--- config.mk ---
export PLATFORM = asap7
export DESIGN_NAME = instr_fetch_unit
export DESIGN_NICKNAME = d
export VERILOG_FILES = /design/src/rtl/instr_fetch_unit.sv
export SDC_FILE = /design/constraint.sdc
export NUM_CORES = 1
export LEC_CHECK = 0
export ABC_CLOCK_PERIOD_IN_PS = 210
export BUFFER_PORTS_ARGS = -buffer_cell BUFx3_ASAP7_75t_R
export CORE_MARGIN = 0.75
export CORE_UTILIZATION = 40
export CORNER = BC
export DETAILED_ROUTE_END_ITERATION = 10
export PLACE_DENSITY = 0.66
export SLEW_MARGIN = 20
export SYNTH_ARGS = -nofsm -noshare
export SYNTH_HDL_FRONTEND = slang
export SYNTH_SLANG_ARGS = --single-unit
--- constraint.sdc ---
# times in ps, capacitances in fF
create_clock -name clk -period 210 [get_ports clk]
set_input_delay 42 -clock clk [delete_from_list [all_inputs] [get_ports clk]]
set_output_delay 42 -clock clk [all_outputs]
set_load 2 [all_outputs]
--- src/rtl/instr_fetch_unit.sv ---
// -----------------------------------------------------------------------------
// instr_fetch_unit
//
// Purpose:
//   Owns the program counter and fetches one instruction at a time from an
//   instruction memory that answers with a variable number of cycles of
//   latency. The fetched instruction is held stable for the datapath until the
//   core loads a new PC through en_pc/updated_pc. If memory never answers, a
//   sticky fetch_error is raised and the unit freezes until reset.
//
// Ports:
//   clk                     in   1   system clock, rising edge
//   rst_n                   in   1   asynchronous active-low reset
//   run                     in   1   core run enable
//   mem_req                 out  1   read request to instruction memory
//   mem_addr                out  16  read address (current_pc)
//   mem_ready               in   1   memory accepts the request this cycle
//   mem_rvalid              in   1   read data valid
//   mem_rdata               in   16  read data
//   updated_pc              in   16  next PC from the PC-update logic
//   en_pc                   in   1   load updated_pc into the PC
//   instruction_from_memory out  16  held instruction
//   current_pc              out  16  PC of the held instruction
//   instr_valid             out  1   instruction_from_memory is valid
//   fetch_error             out  1   sticky memory-timeout flag
// -----------------------------------------------------------------------------
module instr_fetch_unit #(
  parameter logic [15:0] RESET_PC       = 16'h0000,
  parameter int unsigned TIMEOUT_CYCLES = 255
) (
  input  logic        clk,
  input  logic        rst_n,
  input  logic        run,
  output logic        mem_req,
  output logic [15:0] mem_addr,
  input  logic        mem_ready,
  input  logic        mem_rvalid,
  input  logic [15:0] mem_rdata,
  input  logic [15:0] updated_pc,
  input  logic        en_pc,
  output logic [15:0] instruction_from_memory,
  output logic [15:0] current_pc,
  output logic        instr_valid,
  output logic        fetch_error
);

  typedef enum logic [2:0] {
    ST_IDLE,
    ST_REQ,
    ST_WAIT,
    ST_HOLD,
    ST_ERROR
  } fetch_state_t;

  // The counter holds the number of WAIT cycles already spent without data,
  // so the last permitted WAIT cycle is the one where it equals TIMEOUT-1.
  localparam logic [15:0] TIMEOUT_LAST = 16'(TIMEOUT_CYCLES - 1);

  fetch_state_t state_q;
  fetch_state_t state_d;

  logic [15:0] pc_q;
  logic [15:0] instr_q;
  logic        valid_q;
  logic        err_q;
  logic [15:0] cnt_q;

  logic capture;
  logic advance;
  logic cnt_clr;
  logic cnt_inc;
  logic set_err;

  // State register. Reset drops straight back to IDLE, which abandons any
  // outstanding read: a late rvalid lands outside WAIT and is ignored.
  always_ff @(posedge clk or negedge rst_n) begin
    if (!rst_n) begin
      state_q <= ST_IDLE;
    end else begin
      state_q <= state_d;
    end
  end

  // Next-state and control decode. In WAIT, data arriving on the final
  // permitted cycle is checked before the timeout, so data wins the tie.
  // An accepted request always proceeds to WAIT even if run has dropped,
  // because memory has already committed to answering.
  always_comb begin
    state_d = state_q;
    mem_req = 1'b0;
    capture = 1'b0;
    advance = 1'b0;
    cnt_clr = 1'b0;
    cnt_inc = 1'b0;
    set_err = 1'b0;
    case (state_q)
      ST_IDLE: begin
        if (run) begin
          state_d = ST_REQ;
        end
      end
      ST_REQ: begin
        mem_req = 1'b1;
        if (mem_ready) begin
          state_d = ST_WAIT;
          cnt_clr = 1'b1;
        end else if (!run) begin
          state_d = ST_IDLE;
        end
      end
      ST_WAIT: begin
        if (mem_rvalid) begin
          capture = 1'b1;
          state_d = ST_HOLD;
        end else if (cnt_q >= TIMEOUT_LAST) begin
          set_err = 1'b1;
          state_d = ST_ERROR;
        end else begin
          cnt_inc = 1'b1;
        end
      end
      ST_HOLD: begin
        if (en_pc) begin
          advance = 1'b1;
          state_d = run ? ST_REQ : ST_IDLE;
        end
      end
      ST_ERROR: begin
        state_d = ST_ERROR;
      end
      default: begin
        state_d = ST_IDLE;
      end
    endcase
  end

  // Datapath registers. The PC only moves on an advance out of HOLD, and the
  // instruction register is cleared on that same edge so stale instructions
  // are never presented alongside the new PC.
  always_ff @(posedge clk or negedge rst_n) begin
    if (!rst_n) begin
      pc_q    <= RESET_PC;
      instr_q <= 16'h0000;
      valid_q <= 1'b0;
      err_q   <= 1'b0;
      cnt_q   <= 16'h0000;
    end else begin
      if (cnt_clr) begin
        cnt_q <= 16'h0000;
      end else if (cnt_inc) begin
        cnt_q <= cnt_q + 16'd1;
      end

      if (capture) begin
        instr_q <= mem_rdata;
        valid_q <= 1'b1;
      end else if (advance) begin
        pc_q    <= updated_pc;
        instr_q <= 16'h0000;
        valid_q <= 1'b0;
      end

      if (set_err) begin
        err_q   <= 1'b1;
        valid_q <= 1'b0;
      end
    end
  end

  // The address is simply the PC; it is only meaningful while mem_req is high.
  assign mem_addr                = pc_q;
  assign current_pc              = pc_q;
  assign instruction_from_memory = instr_q;
  assign instr_valid             = valid_q;
  assign fetch_error             = err_q;

endmodule

-- Word level (Yosys, flattened, before mapping)
Index checks and enable logic that the tools add are counted.
- add/subtract/negate cells: 1
- multipliers: 0
- div/mod/pow operators: 0
- order comparisons: 1
- eq/ne operators: 8
- shift-type cells: 0
- muxes and demuxes: 28
- bitwise logic cells: 1
- reductions and logical operators: 6
- operators with widths (cell ; count):
    two-way mux 16 bit ; 4
    two-way mux 3 bit ; 6
    two-way mux 1 bit ; 17
    adder 16 x 1 -> 16 bit, second input constant ; 1
    greater-or-equal comparator 16 x 8 -> 1 bit, second input constant ; 1
    case mux 3 bit (5 select lines) ; 1
    equality test 3 x 2 -> 1 bit, second input constant ; 2
    != test 3 bit, second input constant ; 2
    != test 2 bit, second input constant ; 2
    AND reduction 4 bit ; 1
    nonzero test 2 bit ; 2
    equality test 3 x 1 -> 1 bit, second input constant ; 1
    equality test 3 bit, second input constant ; 1
    zero test 3 bit ; 1
    nonzero test 3 bit ; 1
    AND reduction 2 bit ; 1
    inverter 1 bit ; 1
- bits in registers: 53
- bits in latches: 0
- memory bits (writable): 0
- ROM bits: 0
- input bits: 38
- output and inout port bits: 51
- logic and storage cells: 51
- memories: 0

-- Longest topological paths before layout
Gate-level depths: netlist of the first run.
- depth in word-level cells: 6
- depth in mapped cells: 6
- mapped depth without buffers: 4

-- Least setup slack after synthesis of the first run
Ideal clock, no wire load.
- kind: register -> register
- from: register cnt_q[2]
- to: register cnt_q[3]
- setup time: 14.8 ps
- arrival time: 173.8 ps
- required time: 195.2 ps
- path slack: 21.5 ps
- cell stages (with the launch flop): 7
- buffers on the path: 2
- period minus slack after synthesis: 188.5 ps
- path through: DFFASRHQNx1 -> BUFx6f -> OR5x1 -> OA211x2 -> BUFx6f -> NAND2x1 -> OA211x2
- longest elaborated chain between the ends: 5
- elaborated cells between the ends (all ways): 8
- those cells by class: 1 x add/sub; 1 x order compare; 5 x mux; 1 x reduce/logical
- RTL lines (element ; RTL line ; RTL):
    start: declaration ; 66 ; logic [15:0] cnt_q;
    start signal: assignment ; 151 ; cnt_q <= cnt_q + 16'd1;
    greater-or-equal comparator 16 x 8 -> 1 bit ; 115 ; end else if (cnt_q >= TIMEOUT_LAST) begin
    two-way mux 1 bit ; 115 ;
    two-way mux 1 bit ; 112 ; if (mem_rvalid) begin
    two-way mux 1 bit ; 96 ; case (state_q)
    nonzero test 2 bit (no source line) ; - ;
Several ways; a longest one is shown, not always the timed one. The select of a mux whose other input is x is not followed.
A chain may end at the register's enable or synchronous reset.

-- Worst setup path in the final report of the first run
- from: register state_q[0]
- to: output mem_req
- longest elaborated chain between the ends: 2
- RTL lines (element ; RTL line ; RTL):
    start: declaration ; 59 ; fetch_state_t state_q;
    start signal: assignment ; 80 ; state_q <= state_d;
    equality test 3 x 1 -> 1 bit ; 96 ;
    two-way mux 1 bit ; 96 ;
    end: declaration ; 34 ; output logic mem_req,
No other way between the ends.

==> impl_metrics.py, run 1 <==
metrics = {
    "synth": {
        "syn_inst": 250,
        "synth_compound_area_share_pct": 17.1,
        "synthArstFlopShare_pct": 100,
        "syn_area_um2": 37.1,
        "synthTopCellsByCount": "53 x DFFASRHQNx1, 47 x INVx1, 31 x NOR2x1",
        "synth_fa_ha_area_share_pct": 0,
        "synth_warnings": 1,
        "synth_area_leaders": "DFFASRHQNx1 54%, NOR2x1 7.3%, AO22x1 5.7%, INVx1 5.5%, BUFx2 5.1%",
        "ys_ff_latch": 53,
        "yosysSeqAreaShare_pct": 54.2,
        "synth_cell_types": 27,
        "avgSynthCellArea_um2": 0.148,
        "synth.top_cell.area_share_pct": 54.2,
        "yosys_most_used_dff": "DFFASRHQNx1",
        "synth_top_cell_by_area": "DFFASRHQNx1",
        "synth_simple_gate_area_share_pct": 16.8,
        "yosysMostFrequentCell": "DFFASRHQNx1",
        "synth_comb_area_leader": "compound AO/OA/AOI/OAI gates",
        "synth-xor-area-share_pct": 0,
    },
    "sta": {
        "fmax_mhz": 4980,
        "finalHoldViolCount": 0,
        "whs_ps": 5.99,
        "worst_slack_ps": 9.37,
        "worst_clock_skew_ps": 4.54,
        "fin_crit_sh_pct": 95.5,
        "drv_slew": 0,
        "setup_viol": 0,
        "worst_pin_slew_ps": 134,
        "setup_tns_ps": 0,
        "rsz0062_at_grt": "false",
        "period_minus_slack_ps": 201,
        "slew-limit-headroom_pct": 58.1,
    },
    "power": {
        "switching_share_pct": 37.9,
        "power_frac_clock_pct": 11.8,
        "p_leak_nw": 21.7,
        "irDropWorstVdd_v": 0.00907,
        "power_mw": 1.61,
        "p_switching_mw": 0.611,
        "power.density_nw_per_um2": 33000,
        "combPwrFrac_pct": 53.0,
        "sequentialPowerShare_pct": 35.2,
        "p_int_mw": 1.00,
    },
    "clock_network": {
        "cts-root-buf": "BUFx2",
        "numCtsBuffers": 5,
        "cts_tree": "done",
        "h-tree-depth": 2,
        "cts_hold_buffers": 0,
        "clock_sinks": 53,
        "clk_pin_slew_ps": 37,
        "clock_path_buffers": 2,
        "insertion_delay_ps": 43,
    },
    "place": {
        "portBuffers": 88,
        "dp_hpwl_um": 510,
        "place_area_um2": 47.6,
        "post-place-cells": 440,
        "gp_congestion": 0.546,
        "pre_cts_ws_ps": 22.7,
    },
    "layout": {
        "final_nets": 417,
        "post-route-util_pct": 53.7,
        "drive_gt1_share_pct": 31.8,
        "stdcell_area_um2": 48.8,
        "antenna_cells": 0,
        "final_cells": 450,
        "syn_to_final_growth_pct": 31.5,
    },
    "routing": {
        "drcViolationCount": 0,
        "routed_wl_um": 685,
        "vias_per_cell": 5.81,
        "dr.first_iter.drc_count": 54,
        "wl_per_cell_um": 1.52,
        "drtAntennaViolNets": 0,
        "first_pass_iters": 4,
        "vias": 2615,
    },
    "floorplanning": {
        "initial_core_util_pct": 40.8,
        "die_w_um": 11.1,
        "dieHeight_um": 11.1,
        "rows": 35,
        "coreArea_um2": 90.8,
        "die_area_um2": 124,
        "io_pins": 89,
    },
    "worst_hold_path": {
        "hold_depth": 2,
        "hold_path_class": "in -> reg",
    },
    "setup_path": {
        "worstPathRequired_ps": 168,
        "worst-path-max-fanout": 6,
        "start_kind": "flop",
        "end_kind": "output pin",
        "worstPathArrival_ps": 159,
        "worstSetupPathType": "reg -> out",
        "reg2regPathDepth": 5,
    },
    "grt": {
        "grt_overflow_total": 0,
        "busiest_layer": "M2",
        "grt_pass1_wl_um": 1100,
        "grt_usage_pct": 6.80,
        "m2_usage_pct": 16.0,
        "grt_pass1_vias": 2422,
        "m3_usage_pct": 12.7,
        "grt_start_max_net_pins": 54,
        "m4_usage_pct": 2.62,
    },
    "run_status": {
        "status": "finished, final reports clean",
    },
    "flow_run": {
        "drv_cap": 0,
    },
}
==> final timing paths <==
path | startpoint | to | slack (ps)
min in group asynchronous | rst_n | cnt_q[1] | 8
worst max-delay path | state_q[0] | mem_req | 9
worst min register to register | fetch_error | fetch_error | 38
max in group asynchronous | rst_n | cnt_q[8] | 163
worst min-delay path | updated_pc[2] | current_pc[2] | 6
worst max register to register | cnt_q[4] | cnt_q[2] | 17
==> power groups by stage <==
| stage | sequential (mW) | clock (mW) | combinational, mW |
|---|---|---|---|
| 2_1_floorplan | 0.600 | 0 | 0.584 |
| 3_3_place_gp | 0.610 | 0 | 0.862 |
| 3_5_place_dp | 0.611 | 0 | 0.867 |
| 4_1_cts | 0.568 | 0.193 | 0.857 |
| 5_1_grt | 0.575 | 0.204 | 0.892 |
| 6_report | 0.567 | 0.190 | 0.854 |
==> logic make-up after synthesis <==
family | Yosys count
AOI/OAI and AO/OA | 53
other | 1
DFF | 53
and+or+nand+nor | 67
buffers and inverters | 76
==> what timing repair did <==
item                                   CTS  global route
resized for setup                        0             0
setup buffers                            2             0
endpoints found under the hold margin    0             0
setup endpoints to repair                1             0
==> layer usage <==
metal | vias up | part of all wire [%] | routed length, um
M1 | 1002 | - | -
M4 | 49 | 12 | 82
M7 | - | 0 | 0
M5 | 0 | 5.0 | 34
M2 | 1392 | 38 | 260
M6 | 0 | 0 | 0
M3 | 172 | 45 | 308
==> critical path, cell delays in order, from the launching register on <==
cell	delay, ps
DFFASRHQNx1	49
INVx1	21
AND3x1	29
BUFx3	17
==> layout by cell type (no fill, tap or decap), types with 4 or more instances in the layout <==
| master | n |
|---|---|
| TIEHIx1 | 53 |
| NAND2x1 | 7 |
| BUFx3 | 98 |
| BUFx2 | 5 |
| AND3x1 | 7 |
| OR4x1 | 5 |
| AO21x1 | 19 |
| AO31x2 | 4 |
| INVx1 | 47 |
| AO22x1 | 16 |
| DFFASRHQNx1 | 53 |
| NOR2x1 | 31 |
| AND4x1 | 4 |
==> final cells by class <==
type	count	area [um2]
Clock buffer	6	0.539
Clock inverter	2	0.408
Inverter	47	2.06
Tap cell	70	2.04
Sequential cell	53	20.1
Tie cell	53	2.32
Timing Repair Buffer	99	8.72
Multi-Input combinational cell	120	12.6
Fill cell	498	42.1
==> flip-flops by register name (all words and copies together), names as in the netlist <==
register / cells
state_q: 3
fetch_error: 1
current_pc: 16
instr_valid: 1
cnt_q: 16
instruction_from_memory: 16
Power figures use the tool's default switching activity.
==> inputs of run 2 (changes only) <==
RECOVER_POWER = 25   (was unset)
==> impl_metrics.py, run 2 (synthesis results as in run 1) <==
metrics = {
    "clock_network": {
        "post_cts_resized": 0,
        "cts-root-buf": "BUFx2",
        "numCtsBuffers": 5,
        "insertion_delay_ps": 43,
        "clock_path_buffers": 2,
        "clk_pin_slew_ps": 37,
        "cts_tree": "done",
        "h-tree-depth": 2,
        "clock_sinks": 53,
    },
    "place": {
        "portBuffers": 88,
        "dp_hpwl_um": 510,
        "gp_congestion": 0.546,
        "post-place-cells": 440,
    },
    "routing": {
        "drtAntennaViolNets": 0,
        "m3_length_um": 308,
        "routed_wl_um": 685,
        "first_pass_iters": 4,
        "vias_per_cell": 5.81,
        "dr.first_iter.drc_count": 54,
        "dr_wl_m4_um": 82,
        "wl_per_cell_um": 1.52,
        "route.layer.m2.wl_um": 260,
        "vias": 2613,
        "drcViolationCount": 0,
    },
    "power": {
        "p_leak_nw": 21.7,
        "power_mw": 1.61,
        "power.density_nw_per_um2": 33000,
        "irDropWorstVdd_v": 0.00935,
    },
    "floorplanning": {
        "coreArea_um2": 90.8,
        "initial_core_util_pct": 40.8,
        "die_area_um2": 124,
        "dieHeight_um": 11.1,
        "die_w_um": 11.1,
        "rows": 35,
        "io_pins": 89,
    },
    "sta": {
        "worst_pin_slew_ps": 181,
        "slew-limit-headroom_pct": 43.6,
        "fmax_mhz": 4980,
        "fin_crit_sh_pct": 95.5,
        "whs_ps": 5.99,
        "finalHoldViolCount": 0,
        "worst_clock_skew_ps": 4.54,
        "rsz0062_at_grt": "false",
        "drv_slew": 0,
        "setup_tns_ps": 0,
        "setup_viol": 0,
        "period_minus_slack_ps": 201,
    },
    "setup_path": {
        "worst-path-max-fanout": 6,
        "worstPathRequired_ps": 168,
        "end_kind": "output pin",
        "worstPathArrival_ps": 159,
        "worstSetupPathType": "reg -> out",
        "reg2regPathDepth": 5,
        "rrSetupSlack_ps": 17,
        "start_kind": "flop",
    },
    "worst_hold_path": {
        "hold_path_class": "in -> reg",
        "hold_depth": 2,
    },
    "grt": {
        "grt_overflow_total": 0,
        "grt_usage_pct": 6.80,
        "grt_pass1_vias": 2422,
        "grt_pass1_wl_um": 1100,
        "grt_start_max_net_pins": 54,
    },
    "layout": {
        "antenna_cells": 0,
        "final-seq-area_um2": 20.1,
        "multi_input_area_um2": 12.6,
        "syn_to_final_growth_pct": 31.4,
        "drive_gt1_share_pct": 31.8,
        "final_cells": 450,
        "post-route-util_pct": 53.7,
        "most-common-layout-cells": "97 x BUFx3, 53 x DFFASRHQNx1, 53 x TIEHIx1, 47 x INVx1, 31 x NOR2x1",
        "final_nets": 417,
        "layout_commonest_cell": "BUFx3",
        "fillers": 498,
    },
    "run_status": {
        "status": "finished, final reports clean",
    },
    "flow_run": {
        "drv_cap": 0,
    },
}
run 2: cell types whose count changed in the layout (fill, tap and decap cells not counted):
cell,change
BUFx2,+1
BUFx3,-1
run 2: report_power, final:
part           switching [mW]  total [mW]  internal, mW  leakage [nW]
clock                   0.126       0.190        0.0631         0.529
sequential             0.0683       0.568         0.499          5.81
combinational           0.416       0.854         0.438          15.3
total                   0.611        1.61          1.00          21.7
run 2: layer usage:
metal | track usage (%) | part of all wire (%)
M4 | 2.62 | 12
M6 | 0 | 0
M2 | 16.0 | 38
M7 | 0 | 0
M3 | 12.7 | 45
M5 | 2.28 | 5.0
run 2: worst paths after layout:
kind	start	end
max reg2reg	cnt_q[4]	cnt_q[2]
min in group asynchronous	rst_n	cnt_q[1]
min reg2reg	fetch_error	fetch_error
min	updated_pc[2]	current_pc[2]
max in group asynchronous	rst_n	cnt_q[8]
max	state_q[0]	mem_req
run 2: cell type report:
class                           count  area share (%)
Multi-Input combinational cell    120            25.8
Clock inverter                      2           0.837
Tie cell                           53            4.75
Inverter                           47            4.22
Sequential cell                    53            41.2
Timing Repair Buffer               99            17.9
Tap cell                           70            4.19
Clock buffer                        6            1.11
run 2: stage by stage:
step / setup slack [ps] / instance area, um2
final: 9.37 / 48.8
after global routing: 2.31 / 48.8
after CTS: 9.12 / 48.8
after detailed placement: 22.7 / 47.6
after global placement: 25.2 / 47.6
after floorplan: 21.5 / 39.4
run 2: timing repair:
action | CTS | global route
endpoints found under the setup margin | 1 | 0
setup buffers | 2 | 0
hold buffers | 0 | 0
run 2: worst max-delay path, cell delays in order, from the launching register on:
cell and delay [ps]:
DFFASRHQNx1 49, INVx1 21, AND3x1 29, BUFx3 17
==> inputs of run 3 (changes only) <==
HOLD_SLACK_MARGIN = 5.0   (was unset)
PLACE_DENSITY = 0.71   (was 0.66)
==> impl_metrics.py, run 3 (synthesis results as in run 1) <==
metrics = {
    "run_status": {
        "status": "finished, final reports clean",
    },
    "setup_path": {
        "rrSetupSlack_ps": 18,
        "cp_num_cells": 3,
        "worstPathCellList": "INVx1, AND3x1, BUFx3",
        "reg2reg_to": "cnt_q[3]",
        "worstPathArrival_ps": 158,
        "worstSetupPathType": "reg -> out",
        "end_kind": "output pin",
        "worstPathRequired_ps": 168,
        "critical-path-slowest-cell": "DFFASRHQNx1",
        "critPathBufInv": 2,
        "start_kind": "flop",
        "worst-path-max-fanout": 6,
        "cpLargestDelayFamily": "flip-flops",
        "crit_path_start": "state_q[0]",
        "rr_startpoint": "cnt_q[4]",
        "worstSetupEndpoint": "mem_req",
        "reg2regPathDepth": 4,
        "slowest_delay_ps": 48,
    },
    "grt": {
        "grt_pass1_vias": 2462,
        "grt_start_max_net_pins": 54,
        "grt_overflow_total": 0,
        "grt_usage_pct": 6.86,
        "grt_pass1_wl_um": 1100,
    },
    "power": {
        "power_frac_clock_pct": 11.8,
        "switching_share_pct": 37.6,
        "combPwrFrac_pct": 53.1,
        "p_int_mw": 1.01,
        "p_switching_mw": 0.609,
        "p_leak_nw": 22.0,
        "irDropWorstVdd_v": 0.0105,
        "power.density_nw_per_um2": 32900,
        "sequentialPowerShare_pct": 35.1,
    },
    "clock_network": {
        "insertion_delay_ps": 43,
        "numCtsBuffers": 5,
        "clock_path_buffers": 2,
        "cts-root-buf": "BUFx2",
        "post_cts_resized": 0,
        "cts_tree": "done",
        "clk_pin_slew_ps": 34,
        "clock_sinks": 53,
        "h-tree-depth": 2,
    },
    "sta": {
        "worst_slack_ps": 10.3,
        "period_minus_slack_ps": 200,
        "fin_crit_sh_pct": 95.1,
        "slew-limit-headroom_pct": 43.4,
        "setup_tns_ps": 0,
        "rsz0062_at_grt": "false",
        "setup_viol": 0,
        "fmax_mhz": 5010,
        "worst_pin_slew_ps": 181,
        "drv_slew": 0,
        "finalHoldViolCount": 0,
        "worst_clock_skew_ps": 4.08,
    },
    "routing": {
        "vias_per_cell": 5.82,
        "drcViolationCount": 0,
        "wl_per_cell_um": 1.53,
        "drtAntennaViolNets": 0,
        "dr.first_iter.drc_count": 91,
        "route.layer.m2.wl_um": 256,
        "dr_wl_m4_um": 87,
        "m3_length_um": 328,
        "routed_wl_um": 703,
        "vias": 2675,
        "first_pass_iters": 2,
    },
    "place": {
        "place_area_um2": 47.6,
        "portBuffers": 88,
        "dp_hpwl_um": 547,
        "pre_cts_ws_ps": 22.8,
        "gp_congestion": 0.542,
    },
    "layout": {
        "final-seq-area_um2": 20.1,
        "layout_commonest_cell": "BUFx3",
        "antenna_cells": 0,
        "fillers": 499,
        "drive_gt1_share_pct": 33.6,
        "final_nets": 427,
        "multi_input_area_um2": 12.6,
        "most-common-layout-cells": "98 x BUFx3, 53 x DFFASRHQNx1, 53 x TIEHIx1, 47 x INVx1, 31 x NOR2x1",
        "syn_to_final_growth_pct": 32.7,
        "stdcell_area_um2": 49.2,
    },
    "floorplanning": {
        "dieHeight_um": 11.1,
        "initial_core_util_pct": 40.8,
        "coreArea_um2": 90.8,
        "rows": 35,
        "io_pins": 89,
        "die_w_um": 11.1,
        "die_area_um2": 124,
    },
    "worst_hold_path": {
        "hold_path_class": "in -> reg",
    },
    "flow_run": {
        "drv_cap": 0,
    },
}
[run 3: cell types whose count changed in the layout (fill, tap and decap cells not counted), sizes merged]
cell and delta:
BUF +10, INV +1, CKINVDC -1
[run 3: timing repair]
| action | in CTS | in global routing |
|---|---|---|
| hold buffers | 0 | 10 |
| endpoints found under the hold margin | 0 | 10 |
| setup endpoints to repair | 1 | 0 |
| setup buffers | 2 | 0 |
[run 3: worst min-delay path by stage]
stage | start | to | slack, ps | cells past startpoint
3_3_place_gp | fetch_error | fetch_error | 38 | 1
5_1_grt | updated_pc[0] | current_pc[0] | 5 | 2
6_report | mem_rdata[15] | instruction_from_memory[15] | 7 | 2
4_1_cts | updated_pc[0] | current_pc[0] | 7 | 2
2_1_floorplan | rst_n | cnt_q[0] | 25 | 0
3_5_place_dp | fetch_error | fetch_error | 38 | 1
[run 3: final cells by class]
| type | count | area share [%] |
|---|---|---|
| Clock inverter | 2 | 0.296 |
| Sequential cell | 53 | 40.8 |
| Tie cell | 53 | 4.71 |
| Multi-Input combinational cell | 120 | 25.6 |
| Clock buffer | 6 | 1.21 |
| Timing Repair Buffer | 109 | 19.0 |
| Inverter | 47 | 4.18 |
| Tap cell | 70 | 4.15 |
[run 3: stage by stage]
stage	hold slack [ps]	std cells	util [%]	total power, mW
4_1_cts	6.95	450	53.4	1.62
2_1_floorplan	25.1	302	-	1.18
3_3_place_gp	38.1	440	52.4	1.47
3_5_place_dp	38.0	440	52.4	1.48
6_report	7.47	460	54.2	1.62
5_1_grt	5.01	460	54.2	1.68
[run 3: power groups by stage]
stage	clock network, mW	logic, mW	registers (mW)
floorplan	0	0.584	0.600
global placement	0	0.860	0.611
detailed placement	0	0.870	0.613
CTS	0.191	0.861	0.569
global route	0.201	0.900	0.576
finish	0.191	0.860	0.568
[run 3: worst reg2reg max path, delay by kind of cell, from the launching register on]
kind / cells / stage delay, ps
AO/OA/AOI/OAI: 2 / 66
flip-flops: 1 / 50
AND/OR/NAND/NOR: 2 / 66
[run 3: metal layers]
layer	part of all wire [%]	GRT usage, %
M7	0	0
M3	47	13.0
M4	12	2.45
M6	0	0
M2	36	16.1
M5	4.4	2.28
